**src/rtl/ram32x4s_fifo_ctrl_if.sv**
```systemverilog
// Handshake and RAM-port bundle for the 33-entry RAM32X4S FIFO controller.
// The slave modport is the controller and the master modport is the surrounding producer, consumer and RAM.
interface ram32x4s_fifo_ctrl_if;
  logic       IN_VALID;
  logic [3:0] IN_DATA;
  logic       IN_READY;
  logic       OUT_VALID;
  logic [3:0] OUT_DATA;
  logic       OUT_READY;
  logic [4:0] A;
  logic [3:0] D;
  logic       WE;
  logic [3:0] O;
  logic [5:0] COUNT;
  logic       ALMOST_FULL;
  logic       ALMOST_EMPTY;

  modport slave (
    input  IN_VALID, IN_DATA, OUT_READY, O,
    output IN_READY, OUT_VALID, OUT_DATA, A, D, WE, COUNT, ALMOST_FULL, ALMOST_EMPTY
  );

  modport master (
    output IN_VALID, IN_DATA, OUT_READY, O,
    input  IN_READY, OUT_VALID, OUT_DATA, A, D, WE, COUNT, ALMOST_FULL, ALMOST_EMPTY
  );
endinterface

```
**src/rtl/ram32x4s_fifo_ctrl.sv**
```systemverilog
// 32x4 FIFO around one shared-address RAM32X4S plus a registered head entry (33 total).
// Push-to-OUT_VALID latency is 2 cycles; IN_READY drops at ram_cnt=32, and the head entry holds while OUT_READY=0.
module ram32x4s_fifo_ctrl #(
  parameter int AF_LEVEL = 28,
  parameter int AE_LEVEL = 2
) (
  input  logic                 WCLK,
  input  logic                 CLR,
  ram32x4s_fifo_ctrl_if.slave  bus
);

  localparam logic [5:0] AF_TH   = 6'(AF_LEVEL);
  localparam logic [5:0] AE_TH   = 6'(AE_LEVEL);
  localparam logic [5:0] RAM_CAP = 6'd32;

  logic [4:0] wptr;
  logic [4:0] rptr;
  logic [5:0] ram_cnt;
  logic [5:0] ram_cnt_nxt;
  logic [5:0] count;
  logic       out_valid;
  logic       out_valid_nxt;
  logic [3:0] out_data;
  logic       last_grant;

  logic want_wr;
  logic want_rd;
  logic grant_wr;
  logic grant_rd;

  assign want_wr = bus.IN_VALID && (ram_cnt < RAM_CAP);
  assign want_rd = (ram_cnt != 6'd0) && (!out_valid || bus.OUT_READY);

  // Under contention the side that did not win last time gets the shared address.
  assign grant_wr = want_wr && (!want_rd || !last_grant);
  assign grant_rd = want_rd && (!want_wr ||  last_grant);

  assign bus.A        = grant_wr ? wptr : rptr;
  assign bus.D        = bus.IN_DATA;
  assign bus.WE       = grant_wr && !CLR;
  assign bus.IN_READY = grant_wr && !CLR;

  assign bus.OUT_VALID    = out_valid;
  assign bus.OUT_DATA     = out_data;
  assign bus.COUNT        = count;
  assign bus.ALMOST_FULL  = (count >= AF_TH);
  assign bus.ALMOST_EMPTY = (count <= AE_TH);

  always_comb begin
    ram_cnt_nxt   = ram_cnt;
    out_valid_nxt = out_valid;
    if (grant_wr) begin
      ram_cnt_nxt = ram_cnt + 6'd1;
    end else if (grant_rd) begin
      ram_cnt_nxt = ram_cnt - 6'd1;
    end
    if (grant_rd) begin
      out_valid_nxt = 1'b1;
    end else if (out_valid && bus.OUT_READY) begin
      out_valid_nxt = 1'b0;
    end
  end

  always_ff @(posedge WCLK or posedge CLR) begin
    if (CLR) begin
      wptr       <= 5'd0;
      rptr       <= 5'd0;
      ram_cnt    <= 6'd0;
      count      <= 6'd0;
      out_valid  <= 1'b0;
      out_data   <= 4'd0;
      last_grant <= 1'b0;
    end else begin
      ram_cnt   <= ram_cnt_nxt;
      out_valid <= out_valid_nxt;
      count     <= ram_cnt_nxt + {5'd0, out_valid_nxt};
      if (grant_wr) begin
        wptr       <= wptr + 5'd1;
        last_grant <= 1'b1;
      end
      if (grant_rd) begin
        rptr       <= rptr + 5'd1;
        out_data   <= bus.O;
        last_grant <= 1'b0;
      end
    end
  end

endmodule

```
**src/flat_wrapper.sv**
```systemverilog
// flat-port wrapper written by rule: the top's interface ports become plain ports
module ram32x4s_fifo_ctrl_flat 
#(
  parameter int AF_LEVEL = 28,
  parameter int AE_LEVEL = 2
)
  (WCLK, CLR, bus_IN_VALID, bus_IN_DATA, bus_OUT_READY, bus_O, bus_IN_READY, bus_OUT_VALID, bus_OUT_DATA, bus_A, bus_D, bus_WE, bus_COUNT, bus_ALMOST_FULL, bus_ALMOST_EMPTY);
  ram32x4s_fifo_ctrl_if bus_i ();
  input  logic WCLK;
  input  logic CLR;
  input wire logic [$bits(bus_i.IN_VALID)-1:0] bus_IN_VALID;
  input wire logic [$bits(bus_i.IN_DATA)-1:0] bus_IN_DATA;
  input wire logic [$bits(bus_i.OUT_READY)-1:0] bus_OUT_READY;
  input wire logic [$bits(bus_i.O)-1:0] bus_O;
  output wire logic [$bits(bus_i.IN_READY)-1:0] bus_IN_READY;
  output wire logic [$bits(bus_i.OUT_VALID)-1:0] bus_OUT_VALID;
  output wire logic [$bits(bus_i.OUT_DATA)-1:0] bus_OUT_DATA;
  output wire logic [$bits(bus_i.A)-1:0] bus_A;
  output wire logic [$bits(bus_i.D)-1:0] bus_D;
  output wire logic [$bits(bus_i.WE)-1:0] bus_WE;
  output wire logic [$bits(bus_i.COUNT)-1:0] bus_COUNT;
  output wire logic [$bits(bus_i.ALMOST_FULL)-1:0] bus_ALMOST_FULL;
  output wire logic [$bits(bus_i.ALMOST_EMPTY)-1:0] bus_ALMOST_EMPTY;
  assign bus_i.IN_VALID = bus_IN_VALID;
  assign bus_i.IN_DATA = bus_IN_DATA;
  assign bus_i.OUT_READY = bus_OUT_READY;
  assign bus_i.O = bus_O;
  assign bus_IN_READY = bus_i.IN_READY;
  assign bus_OUT_VALID = bus_i.OUT_VALID;
  assign bus_OUT_DATA = bus_i.OUT_DATA;
  assign bus_A = bus_i.A;
  assign bus_D = bus_i.D;
  assign bus_WE = bus_i.WE;
  assign bus_COUNT = bus_i.COUNT;
  assign bus_ALMOST_FULL = bus_i.ALMOST_FULL;
  assign bus_ALMOST_EMPTY = bus_i.ALMOST_EMPTY;
  ram32x4s_fifo_ctrl #(.AF_LEVEL(AF_LEVEL), .AE_LEVEL(AE_LEVEL)) u_core (.WCLK(WCLK), .CLR(CLR), .bus(bus_i));
endmodule
```
**config.mk**
```make
export PLATFORM = asap7
export DESIGN_NAME = ram32x4s_fifo_ctrl_flat
export DESIGN_NICKNAME = d
export VERILOG_FILES = /design/src/rtl/ram32x4s_fifo_ctrl_if.sv /design/src/rtl/ram32x4s_fifo_ctrl.sv /design/src/flat_wrapper.sv
export SDC_FILE = /design/constraint.sdc
export NUM_CORES = 1
export LEC_CHECK = 0
export ABC_AREA = 1
export BUFFER_PORTS_ARGS = -buffer_cell BUFx2_ASAP7_75t_R
export CORE_MARGIN = 2
export CORE_UTILIZATION = 58
export CORNER = BC
export DETAILED_ROUTE_END_ITERATION = 10
export GPL_TIMING_DRIVEN = 0
export PLACE_DENSITY = 0.88
export SETUP_SLACK_MARGIN = 50.0
export SLEW_MARGIN = 20
export SYNTH_ARGS = -nofsm -noshare
export SYNTH_HDL_FRONTEND = slang
export SYNTH_SLANG_ARGS = --single-unit
```
**constraint.sdc**
```tcl
# times in ps, capacitances in fF
create_clock -name WCLK -period 770 [get_ports WCLK]
set_clock_uncertainty 20 [all_clocks]
set_input_delay 38.5 -clock WCLK [delete_from_list [all_inputs] [get_ports WCLK]]
set_output_delay 38.5 -clock WCLK [all_outputs]
set_load 5 [all_outputs]
```
**asap7_excerpts/config.mk**
```make
# Some lines of asap7/config.mk
# The design's config.mk overrides what is set with ?=.
export DONT_USE_CELLS          = *x1p*_ASAP7* *xp*_ASAP7*
export DONT_USE_CELLS          += SDF* ICG*
export IO_PLACER_H             ?= M4
export IO_PLACER_V             ?= M5
export MIN_ROUTING_LAYER       ?= M2
export MIN_CLK_ROUTING_LAYER   ?= M4
export MAX_ROUTING_LAYER       ?= M7
```
**asap7_excerpts/tech.lef**
```lef
# Some lines of asap7/lef/asap7_tech_1x_201209.lef
LAYER M1
  TYPE ROUTING ;
  DIRECTION VERTICAL ;
  PITCH 0.036 ;
  WIDTH 0.018 ;
END M1
LAYER M2
  TYPE ROUTING ;
  DIRECTION HORIZONTAL ;
  WIDTH 0.018 ;
  PITCH 0.045 0.036 ;
END M2
LAYER M3
  TYPE ROUTING ;
  DIRECTION VERTICAL ;
  PITCH 0.036 ;
  WIDTH 0.018 ;
END M3
LAYER M4
  TYPE ROUTING ;
  DIRECTION HORIZONTAL ;
  PITCH 0.048 ;
  WIDTH 0.024 ;
END M4
LAYER M5
  TYPE ROUTING ;
  DIRECTION VERTICAL ;
  PITCH 0.048 ;
  WIDTH 0.024 ;
END M5
LAYER M6
  TYPE ROUTING ;
  DIRECTION HORIZONTAL ;
  PITCH 0.064 ;
  WIDTH 0.032 ;
END M6
LAYER M7
  TYPE ROUTING ;
  DIRECTION VERTICAL ;
  PITCH 0.064 ;
  WIDTH 0.032 ;
  TYPE ROUTING ;
  DIRECTION VERTICAL ;
END M7
# Some lines of asap7/lef/asap7sc7p5t_28_R_1x_220121a.lef
SITE asap7sc7p5t
  CLASS CORE ;
  SIZE 0.054 BY 0.270 ;
END asap7sc7p5t
```
**asap7_excerpts/setRC.tcl**
```tcl
# Some lines of asap7/setRC.tcl
# Resistance in kohm and capacitance in fF, per um of wire. Final timing uses extracted values instead.
set_layer_rc -layer M2 -resistance 4.62311E-02 -capacitance 1.84542E-01
set_layer_rc -layer M3 -resistance 3.63251E-02 -capacitance 1.53955E-01
set_layer_rc -layer M4 -resistance 2.03083E-02 -capacitance 1.89434E-01
set_layer_rc -layer M5 -resistance 1.93005E-02 -capacitance 1.71593E-01
set_layer_rc -layer M6 -resistance 1.18619E-02 -capacitance 1.76146E-01
set_layer_rc -layer M7 -resistance 1.25311E-02 -capacitance 1.47030E-01
set_wire_rc -signal -resistance 3.23151E-02 -capacitance 1.73323E-01
set_wire_rc -clock -resistance 5.13971E-02 -capacitance 1.44549E-01
```
**asap7_excerpts/cells.lib**
```liberty
/* An excerpt, not the whole library; the values are those that the flow read. It holds, for a
   selection of cell families, the type with the most instances after synthesis of the first run. It
   also covers part of the worst setup path after synthesis of the first run. Delay tables are given
   for some arcs of that path. All files have the units and conditions of the first. Other cells,
   attributes and tables are omitted. */
/* asap7/lib/NLDM/asap7sc7p5t_INVBUF_RVT_FF_nldm_220122.lib.gz */
library (asap7sc7p5t_INVBUF_RVT_FF_nldm_211120) {
  delay_model : table_lookup;
  capacitive_load_unit (1,ff);
  leakage_power_unit : "1pW";
  time_unit : "1ps";
  voltage_unit : "1V";
  nom_temperature : 0;
  nom_voltage : 0.77;
  operating_conditions (PVT_0P77V_0C) {
    process : 1;
    temperature : 0;
    voltage : 0.77;
  }
  lu_table_template (delay_template_7x7_x1) {
    variable_1 : input_net_transition;
    variable_2 : total_output_net_capacitance;
  }
  cell (BUFx2_ASAP7_75t_R) {
    area : 0.0729;
    pin (Y) {
      direction : output;
      function : "A";
      max_capacitance : 92.16;
      timing () {
        related_pin : "A";
        timing_sense : positive_unate;
        timing_type : combinational;
        cell_fall (delay_template_7x7_x1) {
          index_1 ("5, 10, 20, 40, 80, 160, 320");
          index_2 ("1.44, 2.88, 5.76, 11.52, 23.04, 46.08, 92.16");
          values ( \
            "13.3951, 15.6055, 19.421, 26.363, 39.8217, 66.6058, 120.096", \
            "15.033, 17.2451, 21.0313, 27.9712, 41.4448, 68.2199, 121.71", \
            "18.1586, 20.3794, 24.1683, 31.066, 44.5322, 71.325, 124.821", \
            "22.9131, 25.2633, 29.1814, 36.1697, 49.6531, 76.4239, 129.922", \
            "29.5341, 32.0679, 36.0939, 43.2757, 56.7233, 83.4518, 136.725", \
            "38.7051, 41.5085, 45.8997, 53.2235, 66.7106, 93.3994, 146.873", \
            "51.8613, 55.0698, 59.9474, 67.7138, 81.4166, 108.192, 161.789" \
          );
        }
      }
    }
    pin (A) {
      direction : input;
      capacitance : 0.577042;
    }
  }
  cell (INVx1_ASAP7_75t_R) {
    area : 0.04374;
    leakage_power () {
      value : 32.6162;
    }
    pin (Y) {
      direction : output;
      function : "!A";
      max_capacitance : 46.08;
    }
    pin (A) {
      direction : input;
      capacitance : 0.683716;
    }
  }
}
/* asap7/lib/NLDM/asap7sc7p5t_SIMPLE_RVT_FF_nldm_211120.lib.gz */
library (asap7sc7p5t_SIMPLE_RVT_FF_nldm_250407) {
  lu_table_template (delay_template_7x7) {
    variable_1 : input_net_transition;
    variable_2 : total_output_net_capacitance;
  }
  cell (AND2x2_ASAP7_75t_R) {
    area : 0.08748;
    pin (Y) {
      direction : output;
      function : "(A * B)";
      max_capacitance : 92.16;
      timing () {
        related_pin : "A";
        timing_sense : positive_unate;
        timing_type : combinational;
        cell_fall (delay_template_7x7) {
          index_1 ("5, 10, 20, 40, 80, 160, 320");
          index_2 ("1.44, 2.88, 5.76, 11.52, 23.04, 46.08, 92.16");
          values ( \
            "14.7889, 17.0451, 20.8803, 27.86, 41.3652, 68.1907, 121.715", \
            "16.4898, 18.7461, 22.5859, 29.5735, 43.0813, 69.8785, 123.438", \
            "19.8157, 22.0731, 25.917, 32.9184, 46.4411, 73.2667, 126.787", \
            "25.0816, 27.4386, 31.3662, 38.4146, 51.9648, 78.7589, 132.277", \
            "32.54, 35.0937, 39.1746, 46.3279, 59.9448, 86.7175, 140.217", \
            "43.3031, 46.1448, 50.5439, 57.8752, 71.442, 98.2539, 151.8", \
            "59.4116, 62.6412, 67.507, 75.2738, 89.032, 115.719, 169.205" \
          );
        }
      }
    }
    pin (A) {
      direction : input;
      capacitance : 0.565527;
    }
    pin (B) {
      direction : input;
      capacitance : 0.577011;
    }
  }
  cell (NOR2x2_ASAP7_75t_R) {
    area : 0.1458;
    pin (Y) {
      direction : output;
      function : "(!A * !B)";
      max_capacitance : 92.16;
      timing () {
        related_pin : "B";
        timing_sense : negative_unate;
        timing_type : combinational;
        cell_fall (delay_template_7x7) {
          index_1 ("5, 10, 20, 40, 80, 160, 320");
          index_2 ("1.44, 2.88, 5.76, 11.52, 23.04, 46.08, 92.16");
          values ( \
            "5.86813, 7.70801, 11.1926, 17.9782, 31.4243, 58.2218, 111.784", \
            "7.20706, 9.18673, 12.7118, 19.545, 33.0224, 59.8424, 113.377", \
            "8.93499, 11.553, 15.7468, 22.679, 36.2024, 63.0602, 116.682", \
            "11.2469, 14.6501, 20.1329, 28.7236, 42.6161, 69.531, 123.135", \
            "14.3224, 18.793, 26.023, 37.358, 54.6758, 82.4575, 136.105", \
            "18.4472, 24.3319, 33.7411, 48.7668, 71.5415, 106.529, 162.142", \
            "23.7494, 31.6237, 44.0818, 63.6772, 93.9787, 140.067, 210.148" \
          );
        }
      }
    }
    pin (A) {
      direction : input;
      capacitance : 2.10831;
    }
    pin (B) {
      direction : input;
      capacitance : 2.22658;
    }
  }
  cell (XOR2x2_ASAP7_75t_R) {
    area : 0.16038;
    cell_leakage_power : 157.72;
    leakage_power () {
      value : 157.72;
    }
    pin (Y) {
      direction : output;
      function : "(A * !B) + (!A * B)";
      max_capacitance : 92.16;
    }
    pin (A) {
      direction : input;
      capacitance : 0.995826;
    }
    pin (B) {
      direction : input;
      capacitance : 1.08174;
    }
  }
}
/* asap7/lib/NLDM/asap7sc7p5t_SEQ_RVT_FF_nldm_220123.lib */
library (asap7sc7p5t_SEQ_RVT_FF_nldm_220123) {
  cell (DFFASRHQNx1_ASAP7_75t_R) {
    area : 0.37908;
    leakage_power () {
      value : 190.671;
    }
    pin (QN) {
      direction : output;
      function : "IQN";
      max_capacitance : 46.08;
    }
    pin (CLK) {
      direction : input;
      capacitance : 0.503152;
    }
    pin (D) {
      direction : input;
      capacitance : 0.623429;
    }
    pin (RESETN) {
      direction : input;
      capacitance : 0.802909;
    }
    pin (SETN) {
      direction : input;
      capacitance : 1.16446;
    }
    ff (IQN,IQNN) {
      clear : "!SETN";
      clocked_on : "CLK";
      next_state : "!D";
      preset : "!RESETN";
    }
  }
}
```
Yosys cells after proc, flatten, opt, wreduce, memory -nomap -nowiden
Cells that the tools add are included.

word-level totals
  logic and storage cells = 38
  output and inout port bits = 24
  flip-flop bits (word level) = 28

operators by class
  reduce and logical (&&, ||, !) cells = 16
  $add $sub $neg = 5
  multiplexer cells = 7
  order comparisons = 3

operators with widths
  kind                                                                              number
  6-bit two-way mux                                                                 2
  5-bit by 1-bit adder with 5-bit output, second input constant                     2
  6-bit by 1-bit adder with 6-bit output                                            1
  6-bit by 1-bit adder with 6-bit output, second input constant                     1
  6-bit by 5-bit >= comparator with 1-bit output, second input constant             1
  6-bit by 2-bit less-or-equal comparator with 1-bit output, second input constant  1
  1-bit logical AND                                                                 6
  6-bit < comparator, second input constant                                         1
  6-bit nonzero test                                                                1
  6-bit by 1-bit subtractor with 6-bit output, second input constant                1
  1-bit zero test                                                                   5
  5-bit two-way mux                                                                 1
  1-bit two-way mux                                                                 4
  1-bit logical OR                                                                  3
  2-bit nonzero test                                                                1

Depth between registers and ports, before layout
Gate-level depths: netlist of the first run.

  word-level depth = 8
  gate-level depth with buffers = 13
  depth with buffers taken out = 11

Worst setup path after synthesis of the first run
OpenSTA, ideal clock, no wires.

  kind = flip-flop to output port
  from = reg u_core.ram_cnt[1]
  to = out bus_WE
  data arrival time = 214.6 ps
  buffers on the path = 2
  stages on the path, launching flop included = 8
  path slack = 496.9 ps
  path through = DFFASRHQNx1 -> NAND2x2 -> NOR2x2 -> AOI21x1 -> AOI21x1 -> BUFx3 -> AND2x2 -> BUFx2

between the ends
  word-level cells in the longest chain between the ends = 6

ends and longest elaborated chain
  element                                                                     line                      text
  from (decl)                                                                 ram32x4s_fifo_ctrl.sv:18  logic [5:0] ram_cnt;
  from (signal assigned)                                                      ram32x4s_fifo_ctrl.sv:74  ram_cnt <= ram_cnt_nxt;
  parallel branches: the longest is 4 deep, another holds 6-bit < comparator  n/a
  1-bit logical AND *                                                         ram32x4s_fifo_ctrl.sv:35  assign grant_wr = want_wr && (!want_rd || !last_grant);
  1-bit logical AND *                                                         n/a
  to (decl)                                                                   flat_wrapper.sv:20        output wire logic [$bits(bus_i.WE)-1:0] bus_WE;

Mark *: on every way between the ends.

Worst setup path in the final report of the first run
  from = reg u_core.ram_cnt[1]
  to = out bus_A[4]

between the ends
  word-level cells in the longest chain between the ends = 6

ends and longest elaborated chain
  element                                                                     line                      text
  parallel branches: the longest is 4 deep, another holds 6-bit < comparator  n/a
  1-bit logical AND *                                                         ram32x4s_fifo_ctrl.sv:35
  5-bit two-way mux *                                                         ram32x4s_fifo_ctrl.sv:38  assign bus.A = grant_wr ? wptr : rptr;
  to (decl)                                                                   flat_wrapper.sv:18        output wire logic [$bits(bus_i.A)-1:0] bus_A;

Marked as above.

Cells and area after synthesis of the first run, for the excerpt's cell types
instances and area
  cell                           number  area of all instances (um^2)
  INVx1                          34      1.487
  DFFASRHQNx1                    28      10.614
  XOR2x2                         16      2.566
  AND2x2                         7       0.612
  BUFx2                          5       0.364
  NOR2x2                         2       0.292
  types not in the excerpt (23)  89      9.404
  total                          181     25.340

Cell delays on the worst setup path before layout of the first run
OpenSTA, ideal clock, no wires.

launch
  kind = flip-flop to output port
  clock arrival at the launching flip-flop = 0.0 ps

arcs
  cell         pins     edge in and out  input slew (ps)  output load (fF)  arc delay (ps)
  DFFASRHQNx1  CLK->QN  rise->fall       0.0              5.34              53.5
  NAND2x2      B->Y     fall->rise       38.5             4.91              20.8
  NOR2x2       B->Y     rise->fall       24.6             1.75              10.1
  AOI21x1      A2->Y    fall->rise       11.9             11.25             36.1
  AOI21x1      A2->Y    rise->fall       69.3             3.66              21.0
  BUFx3        A->Y     fall->fall       29.2             8.08              25.4
  AND2x2       A->Y     fall->fall       17.0             5.58              24.7
  BUFx2        A->Y     fall->fall       19.9             5.00              23.1

at the end point
  data arrival time = 214.6 ps
  required time = 711.5 ps
  path slack = 496.9 ps

==> key figures, run 1 <==
Run status
  • Outcome: finished clean

Worst setup path
  • Critical path class: flop to primary output
  • Startpoint types: flop
  • CP required: 712 ps
  • Crit-path most repeated cell: AOI21x1
  • Crit-path max cell delay: 63 ps
  • Worst R2R Setup Slack: 474 ps
  • Crit Path Max Fanout: 10
  • Crit path DAT: 288 ps
  • CP Buf/Inv Count: 3
  • Worst setup EP type: primary output
  • Largest delay share family, worst path: compound AO/OA/AOI/OAI gates
  • CP Cell Sequence: NAND2x2, NOR2x2, AOI21x1, AOI21x1, BUFx3, AND2x2, INVx1, OAI21x1, BUFx2
  • Crit-path slowest cell: DFFASRHQNx1

Global route
  • Number of global-route vias before repair: 1564
  • GRT Total Usage: 4.84%
  • Largest net degree at the start of global routing: 30
  • Congestion Overflow GR: 0
  • First-pass GRT wire length: 711 um

Timing
  • RSZ-0062 raised after global routing: no
  • Slew @ Worst Pin: 175 ps
  • Max-slew violations: 0
  • Final Cycle Share: 45.0%
  • Count of final setup violators: 0
  • Worst hold margin: 7.14 ps
  • Tmin final: 346 ps
  • TNS Setup: 0 ps
  • F_max: 2.89 GHz
  • Final number of hold-violating endpoints: 0
  • Slew headroom: 45.5%

Drt
  • M4 wire len: 34 um
  • WL M3: 215 um
  • Vias: 1625
  • Drt first pass iters: 2
  • Final WL: 429 um
  • DRC viols: 0
  • Routed length on M2: 163 um
  • Drt via density: 5.55
  • Final ANT Viol Nets: 0
  • Routed wire per std cell: 1.46 um
  • 1st-iter DRT viols: 47

Floorplan
  • Initial core utilization: 62.5%
  • Die area: 113 um^2
  • Die span in x: 10.6 um
  • Die height: 10.6 um
  • Placement Rows: 23
  • Core area: 40.6 um^2
  • IO Count: 36

Pwr
  • Pleak: 15.4 nW
  • VDD IR-drop max: 4.24 mV
  • Pwr per Cell Area: 13400 nW/um^2
  • PnR Total Power: 0.412 mW

Run
  • Max-cap violations: 0

Worst hold path
  • Hold Crit Class: primary input to flop

CTS
  • Clock sink count: 28
  • Clock Tree Buf Depth: 2
  • CTS tree: done
  • Worst-skew pair later-pin latency: 38 ps
  • CTS Root Cell: BUFx2
  • Post-CTS resize count: 0
  • Htree depth: 1
  • Clock transition at path regs: 34 ps
  • CTS Buf Count: 3

Final layout
  • Share of layout cells above drive strength 1: 34.4%
  • Nets: 260
  • Finished Core Util: 75.9%
  • Syn-to-layout area delta: 21.6%
  • Final instance area: 30.8 um^2
  • # diodes: 0

Logic synthesis
  • Synthesized area: 25.3 um^2
  • Adder-cell share of the synthesized area: 0%
  • Synth area leaders: DFFASRHQNx1 42%, XOR2x2 10%, INVx1 5.9%
  • FFs w/ async S/R, synth: 100%
  • Top FF cell, synth: DFFASRHQNx1
  • Synthesis-stage register bit count: 28
  • XOR/XNOR Fraction of Synth Area: 11.4%
  • Synth Area per Inst: 0.140 um^2
  • Register area share after synthesis: 41.9%
  • Cells after synthesis: 181
  • Simple logic cell fraction of the synthesized area: 23.6%
  • Unique masters post-synth: 29
  • Share of the synthesized area in the top cell type: 41.9%
  • Area leader, netlist: DFFASRHQNx1
  • Yosys warns: 1
  • Post-synthesis compound-gate area fraction: 12.9%
  • Largest family of logic cells by synthesized area: simple AND/OR/NAND/NOR gates

Placement
  • Cell Area, Placed: 30.1 um^2
  • HPWL after DPL: 355 um
  • Gpl congestion: 0.514
  • PortBufs: 31
==> cells in the mapped netlist, types with 2 or more instances <==
cell type / n
BUFx6f: 2
AND3x1: 5
NOR3x1: 2
BUFx2: 5
NAND2x2: 6
OAI21x1: 9
DFFASRHQNx1: 28
NAND2x1: 10
AO21x1: 13
XOR2x2: 16
NAND3x1: 4
NOR2x2: 2
AND2x2: 7
INVx1: 34
AOI21x1: 7
NOR2x1: 16
INVx2: 3
==> report_power, final <==
part / leakage [nW] / switching, mW / total, mW / internal (mW)
logic: 11.9 / 0.146 / 0.262 / 0.116
clock network: 0.283 / 0.0160 / 0.0272 / 0.0112
registers: 3.31 / 0.0249 / 0.123 / 0.0983
==> worst paths after layout <==
kind / cells past startpoint / end / start
setup reg to reg: 11 / u_core.bus.COUNT[4] / u_core.ram_cnt[1]
max in group asynchronous: 2 / u_core.bus.COUNT[1] / CLR
hold / removal: 4 / u_core.bus.OUT_VALID / bus_OUT_READY
setup / recovery: 9 / bus_A[4] / u_core.ram_cnt[1]
min in group asynchronous: 2 / u_core.wptr[4] / CLR
hold reg to reg: 2 / u_core.bus.OUT_DATA[0] / u_core.bus.OUT_DATA[0]
==> tightest hold or removal path, stage by stage <==
cell     delay, ps
BUFx2           10
NOR2x1           8
INVx1           14
NAND2x2         10
==> state kept, by name (all words and copies together) (netlist names) <==
signal	cells
u_core.bus.OUT_DATA	4
u_core.bus.COUNT	6
u_core.ram_cnt	6
u_core.rptr	5
u_core.wptr	5
u_core.last_grant	1
u_core.bus.OUT_VALID	1
==> metal layers <==
layer	share of wire [%]	global-route usage [%]	up-vias
M2	38	10.3	861
M4	7.9	1.12	22
M3	50	10.2	91
M1	-	-	651
M7	0	0	-
M5	3.5	1.74	0
M6	0	0	0
==> cells in the final DEF, fill, tap and decap left out <==
master and count:
BUFx8 1, XOR2x2 16, AOI211x1 1, AND3x1 5, BUFx3 1, AO21x1 13
XNOR2x2 1, INVx2 3, AND5x1 1, OR2x2 1, OR4x1 1, INVx1 34
AND4x1 1, AOI21x1 7, DFFASRHQNx1 28, OAI21x1 9, BUFx4f 1, NOR2x2 2
OA21x2 1, NAND3x1 4, XOR2x1 1, AND2x2 7, TIEHIx1 28, NOR3x1 2
OR5x1 1, NAND2x2 6, BUFx2 43, NAND2x1 10, BUFx6f 2, NOR2x1 16
==> cells by family after synthesis <==
family	after synthesis
XOR/XNOR	18
other	1
flip-flops	28
AO/OA/AOI/OAI	31
buffers and inverters	46
AND/OR/NAND/NOR	57
==> per-stage QoR <==
| step | instances | worst slack, ps |
|---|---|---|
| 2_1_floorplan | 208 | 497 |
| 3_3_place_gp | 285 | 475 |
| 3_5_place_dp | 285 | 473 |
| 4_1_cts | 293 | 425 |
| 5_1_grt | 293 | 413 |
| 6_report | 293 | 424 |
==> what timing repair did <==
action	4_1_cts	5_1_grt
endpoints found under the hold margin	4	0
setup buffers	0	0
hold buffers	4	0
==> area by class of cell <==
| class | instances | area (um^2) |
|---|---|---|
| Tap cell | 46 | 1.34 |
| Buffer | 9 | 0.860 |
| Inverter | 37 | 1.66 |
| Fill cell | 202 | 9.77 |
| Sequential cell | 28 | 10.6 |
| Multi-Input combinational cell | 106 | 12.2 |
| Tie cell | 28 | 1.22 |
| Clock buffer | 4 | 0.394 |
| Timing Repair Buffer | 35 | 2.55 |
(Power assumes the default switching activity.)
==> run 2, diff against run 1 <==
- ABC_AREA: 1 -> 0
- CORE_UTILIZATION: 58 -> 55
- PLACE_DENSITY: 0.88 -> 0.85
- clock period: 770 -> 345 ps (I/O delays scaled with it)
==> run 2 against run 1 <==
  * Sequential cell count stayed put
  * Synthesized area decreased by 9.6%
  * Non-clock buffer count grew 18
  * First-iteration DRC count is 15% lower
  * Largest cell class is now sequential cells
  * Critical path type is now flop to flop
  * Routed wire length unchanged
  * The run now ends with hold timing unresolved
  * Cell count decreased by 6.1%
  * Clock-buffer cell count unchanged
  * Sequential power is 130% higher
  * Register-to-register slack got worse by 420 ps
  * Die area down 2.9%
  * Synthesized cell count down 18%
==> key figures, run 2 <==
Final layout
  • Most frequent cells in the layout: 53 x BUFx2, 28 x DFFASRHQNx1, 28 x TIEHIx1, 17 x INVx1, 10 x XOR2x2
  • Finished Core Util: 74.8%
  • Nets: 242
  • Commonest non-fill, non-tap cell in the layout: BUFx2
  • Share of layout cells above drive strength 1: 48.5%
  • # diodes: 0
  • Syn-to-layout area delta: 29.1%

Logic synthesis
  • Synthesized area: 22.9 um^2
  • Register area share after synthesis: 46.3%
  • Cells after synthesis: 148
  • Synthesis-stage register bit count: 28
  • Synth area leaders: DFFASRHQNx1 46%, XOR2x2 7.0%, XNOR2x2 4.2%
  • Synth Area per Inst: 0.155 um^2
  • Top FF cell, synth: DFFASRHQNx1
  • Unique masters post-synth: 31
  • Share of the synthesized area in the top cell type: 46.3%
  • Synth top cells by count: 28 x DFFASRHQNx1, 17 x INVx1, 10 x XOR2x2
  • Area leader, netlist: DFFASRHQNx1
  • Most common cell in the netlist: DFFASRHQNx1
  • Yosys warns: 1
  • FFs w/ async S/R, synth: 100%

Worst setup path
  • Startpoint types: flop
  • Crit Path Max Fanout: 9
  • Crit-path max cell delay: 48 ps
  • CP required: 349 ps
  • Critical path class: flop to flop
  • Crit-path most repeated cell: BUFx6f
  • Crit path DAT: 290 ps
  • CP Cell Sequence: BUFx6f, AND5x2, AOI211x1, OR4x2, AO221x1, BUFx6f, OA211x2, NAND2x2, XNOR2x1
  • Worst setup EP type: flop
  • Crit-path slowest cell: DFFASRHQNx1

Pwr
  • VDD IR-drop max: 8.24 mV
  • Pleak: 15.5 nW
  • Pwr per Cell Area: 29400 nW/um^2

Run
  • Max-cap violations: 0

Placement
  • Gpl congestion: 0.532
  • PortBufs: 31
  • HPWL after DPL: 331 um

Floorplan
  • Core area: 39.6 um^2
  • Die height: 10.5 um
  • Die span in x: 10.5 um
  • Initial core utilization: 57.9%
  • IO Count: 36
  • Placement Rows: 23
  • Die area: 109 um^2

Drt
  • Final ANT Viol Nets: 0
  • DRC viols: 0
  • Final WL: 429 um
  • 1st-iter DRT viols: 40
  • Vias: 1564
  • Routed wire per std cell: 1.56 um
  • M4 wire len: 36 um
  • WL M3: 219 um
  • Routed length on M2: 151 um
  • Drt first pass iters: 2
  • Drt via density: 5.69

Timing
  • F_max: 3.49 GHz
  • Worst hold margin: -4.62 ps
  • Slew headroom: 44.0%
  • Count of final setup violators: 0
  • Tmin final: 286 ps
  • Final number of hold-violating endpoints: 7
  • Max-slew violations: 0
  • Slew @ Worst Pin: 179 ps
  • TNS Setup: 0 ps
  • RSZ-0062 raised after global routing: no
  • Final Cycle Share: 82.9%

CTS
  • CTS Root Cell: BUFx2
  • Htree depth: 1
  • Clock sink count: 28
  • CTS tree: done
  • Clock transition at path regs: 34 ps
  • Worst-skew pair later-pin latency: 38 ps
  • CTS Buf Count: 3
  • Clock Tree Buf Depth: 2

Global route
  • First-pass GRT wire length: 682 um
  • Congestion Overflow GR: 0
  • GRT Total Usage: 4.70%
  • Largest net degree at the start of global routing: 30
  • Number of global-route vias before repair: 1421

Run status
  • Outcome: finished, violations left
  • Failing checks: hold timing

Worst hold path
  • Hold Crit Class: primary input to asynchronous set/reset pin
==> run 2: cell count changes after synthesis, sizes merged, moves of 6 or more <==
cell / change
XNOR2: +6
AO21: -6
OA21: +6
OR2: +7
OAI21: -7
NOR2: -14
INV: -20
OR3: +7
NAND2: -10
XOR2: -7
==> run 2: critical path, delay by kind of cell (launching register included) <==
family | cells | cell delay (ps)
AOI/OAI and AO/OA | 3 | 76
xor gates and xnor gates | 1 | 16
buffers and inverters | 2 | 32
DFF | 1 | 48
and+or+nand+nor | 3 | 78
==> run 2: path summary, 6_finish.rpt <==
kind	start	end	slack, ps	cells after the start
max	u_core.ram_cnt[1]	u_core.bus.COUNT[5]	59	9
min	CLR	u_core.bus.OUT_DATA[2]	-5	2
max reg2reg	u_core.ram_cnt[1]	u_core.bus.COUNT[5]	59	9
min reg2reg	u_core.bus.OUT_DATA[0]	u_core.bus.OUT_DATA[0]	31	2
max in group asynchronous	CLR	u_core.ram_cnt[3]	275	2
min in group WCLK	bus_OUT_READY	u_core.bus.OUT_VALID	1	5
==> run 2: what timing repair did <==
action	in CTS	in global routing
setup endpoints to repair	0	8
hold buffers	12	0
setup buffers	0	7
resized for setup	0	1
hold endpoints to repair	9	0
==> run 2: cell families (layout without fill, tap and decap cells) <==
family,count (synthesis),count (layout),share of synthesized area (%)
xor+xnor,17,17,12.0
buf+inv,29,83,8.33
simple gates,46,46,19.8
compound gates,27,27,13.4
flops,28,28,46.3
other cells,1,28,0.191
==> run 2: stage by stage <==
step,area (um^2),cells,power [mW],worst slack (ps)
after floorplan,24.1,175,0.703,67.3
after global placement,27.7,252,0.780,59.8
after detailed placement,27.7,252,0.789,56.9
after CTS,29.0,268,0.851,52.0
after global routing,29.6,275,0.899,51.6
final,29.6,275,0.870,58.9
==> run 2: routing by layer <==
metal	share of wire, %	GRT usage, %	vias up
M7	0	0	-
M6	0	0	0
M5	4.7	1.91	0
M4	8.4	1.57	22
M3	51	9.92	91
M2	35	9.40	842
M1	-	-	609
==> run 2: cell type report <==
cell class	instances	area [um^2]
Timing Repair Buffer	50	3.75
Sequential cell	28	10.6
Tie cell	28	1.22
Tap cell	46	1.34
Inverter	17	0.744
Buffer	12	1.18
Clock buffer	4	0.394
Fill cell	214	9.97
Multi-Input combinational cell	90	10.4
==> run 2: where the power goes <==
| group | internal [mW] | leakage, nW | switching [mW] |
|---|---|---|---|
| clock network | 0.0250 | 0.283 | 0.0354 |
| logic | 0.270 | 11.9 | 0.262 |
| registers | 0.224 | 3.35 | 0.0548 |
| total | 0.518 | 15.5 | 0.352 |
==> run 3, diff against run 2 <==
- ABC_AREA: 0 -> 1
- CORE_UTILIZATION: 55 -> 51
- PLACE_DENSITY: 0.85 -> 0.82
- clock period: 345 -> 240 ps (I/O delays scaled with it)
==> run 3 against run 2 <==
  * The flow finishes with violations (setup timing)
  * Setup slack got worse by 81 ps
  * Sequential power increased by 43%
  * Worst hold slack gained 11 ps
  * Largest cell class is now multi-input gates
  * Design area rose by 26%
  * Via count is 28% higher
  * Fmax grew 9.4%
  * First-iteration DRC count rose by 2.5%
  * Critical endpoint is now u_core.bus.COUNT[4]
  * Critical path depth increased by 4
  * Cell count rose by 27%
  * Combinational power is 110% higher
==> key figures, run 3 (synthesis gave the netlist of run 1 again) <==
Floorplan
  • Die area: 122 um^2
  • Core area: 47.0 um^2
  • Initial core utilization: 53.9%
  • Die span in x: 11.0 um
  • Placement Rows: 25
  • IO Count: 36
  • Die height: 11.0 um

Placement
  • PortBufs: 31
  • HPWL after DPL: 347 um
  • Dpl ws: -43.1 ps
  • Gpl congestion: 0.526

Worst setup path
  • Crit-path max cell delay: 50 ps
  • Crit-path most repeated cell: NAND2x2
  • Worst R2R Setup Slack: -22 ps
  • Crit-path slowest cell: DFFASRHQNx1
  • Reg2Reg Launch Point: u_core.ram_cnt[2]
  • R2r worst-path depth: 13
  • CP required: 246 ps
  • CP Cell Sequence: BUFx6f, NAND2x2, NOR2x2, AOI21x1, BUFx3, NAND2x2, BUFx3, NAND2x2, OAI21x1, NOR2x2, NAND2x2, NOR2x1, XOR2x1
  • Worst setup EP type: flop
  • Startpoint types: flop
  • Crit path DAT: 267 ps
  • Critical path class: flop to flop
  • R2R Path End: u_core.bus.COUNT[4]
  • Crit Path Max Fanout: 4

Final layout
  • # diodes: 0
  • Finished Core Util: 79.1%
  • Most frequent cells in the layout: 49 x BUFx2, 31 x INVx1, 29 x BUFx3, 28 x DFFASRHQNx1, 28 x TIEHIx1
  • Fillers: 187
  • Nets: 311
  • Syn-to-layout area delta: 46.8%
  • Share of layout cells above drive strength 1: 50.0%
  • Commonest non-fill, non-tap cell in the layout: BUFx2

Drt
  • Routed wire per std cell: 1.78 um
  • Final WL: 621 um
  • DRC viols: 0
  • Final ANT Viol Nets: 0
  • Drt via density: 5.76
  • Drt first pass iters: 2
  • 1st-iter DRT viols: 41
  • Vias: 2004

Global route
  • Largest net degree at the start of global routing: 29
  • First-pass GRT wire length: 916 um
  • Number of global-route vias before repair: 1822
  • GRT Total Usage: 5.77%
  • Congestion Overflow GR: 0

Pwr
  • Pwr per Cell Area: 42900 nW/um^2
  • Pleak: 21.4 nW
  • VDD IR-drop max: 8.86 mV

Timing
  • Slew @ Worst Pin: 88.9 ps
  • TNS Setup: -220 ps
  • Tmin final: 262 ps
  • Slew headroom: 72.2%
  • F_max: 3.82 GHz
  • Final Cycle Share: 109%
  • Final number of hold-violating endpoints: 0
  • Max-slew violations: 0
  • Post-route setup slack: -21.6 ps
  • Count of final setup violators: 15
  • RSZ-0062 raised after global routing: yes
  • Worst hold margin: 6.08 ps

Worst hold path
  • Hold Path Sink: u_core.bus.OUT_VALID
  • Hold Crit Class: primary input to flop
  • Hold Startpoint: bus_OUT_READY
  • WHS Path Cells: 6

Run
  • Max-cap violations: 0

Run status
  • Outcome: finished, violations left
  • Failing checks: setup timing

CTS
  • Htree depth: 1
  • Clock transition at path regs: 34 ps
  • CTS Buf Count: 3
  • Clock Tree Buf Depth: 2
  • Worst-skew pair later-pin latency: 38 ps
  • CTS Root Cell: BUFx2
  • CTS tree: done
  • Clock sink count: 28
run 3: worst max path at each step:
stage          slack, ps                  end  depth (start not counted)         startpoint
2_1_floorplan        -26  u_core.bus.COUNT[4]                         11  u_core.ram_cnt[1]
3_3_place_gp         -41  u_core.bus.COUNT[4]                         11  u_core.ram_cnt[1]
3_5_place_dp         -43  u_core.bus.COUNT[4]                         11  u_core.ram_cnt[1]
4_1_cts              -15             bus_A[2]                         10  u_core.ram_cnt[0]
5_1_grt              -31             bus_A[2]                         10  u_core.ram_cnt[2]
6_report             -22  u_core.bus.COUNT[4]                         13  u_core.ram_cnt[2]
run 3: power breakdown:
part           total [mW]  internal [mW]  leakage, nW  switching (mW)
combinational        1.11          0.554         17.8           0.556
clock              0.0881         0.0361        0.283          0.0520
sequential          0.398          0.315         3.31          0.0829
run 3: critical path, delay by kind of cell, from the launching register on:
family,cells,cell delay [ps]
XOR/XNOR,1,16
AO/OA/AOI/OAI,2,29
AND/OR/NAND/NOR,7,76
buffers and inverters,3,53
flip-flops,1,50
run 3: area by class of cell:
type	instances	area, um^2	share of cell area, %
repair buffers	86	7.76	20.9
flip-flops and latches	28	10.6	28.5
tie cells	28	1.22	3.29
clock buffers	4	0.394	1.06
well taps	50	1.46	3.92
multi-input cells	106	13.0	34.9
plain buffers	9	1.02	2.74
inverters	37	1.74	4.66
run 3: metal layers:
metal / wire length (um) / share of wire [%] / up-vias / GRT usage [%]
M1: - / - / 751 / -
M2: 205 / 33 / 1097 / 11.2
M3: 342 / 55 / 132 / 13.5
M4: 53 / 8.5 / 24 / 1.40
M5: 19 / 3.1 / 0 / 1.51
M6: 0 / 0 / 0 / 0
M7: 0 / 0 / - / 0
run 3: repair_timing:
item / CTS / global route
endpoints found under the setup margin: 34 / 34
setup buffers: 24 / 13
gates resized for setup: 38 / 14
endpoints found under the hold margin: 36 / 0
cloned: 0 / 0
hold buffers: 18 / 0
pin swaps: 13 / 8
run 3: stage by stage:
step | power (mW) | instances | instance area, um^2
floorplan | 1.12 | 208 | 26.6
global placement | 1.24 | 289 | 30.3
detailed placement | 1.25 | 289 | 30.3
CTS | 1.49 | 335 | 35.5
global route | 1.65 | 348 | 37.2
finish | 1.60 | 348 | 37.2
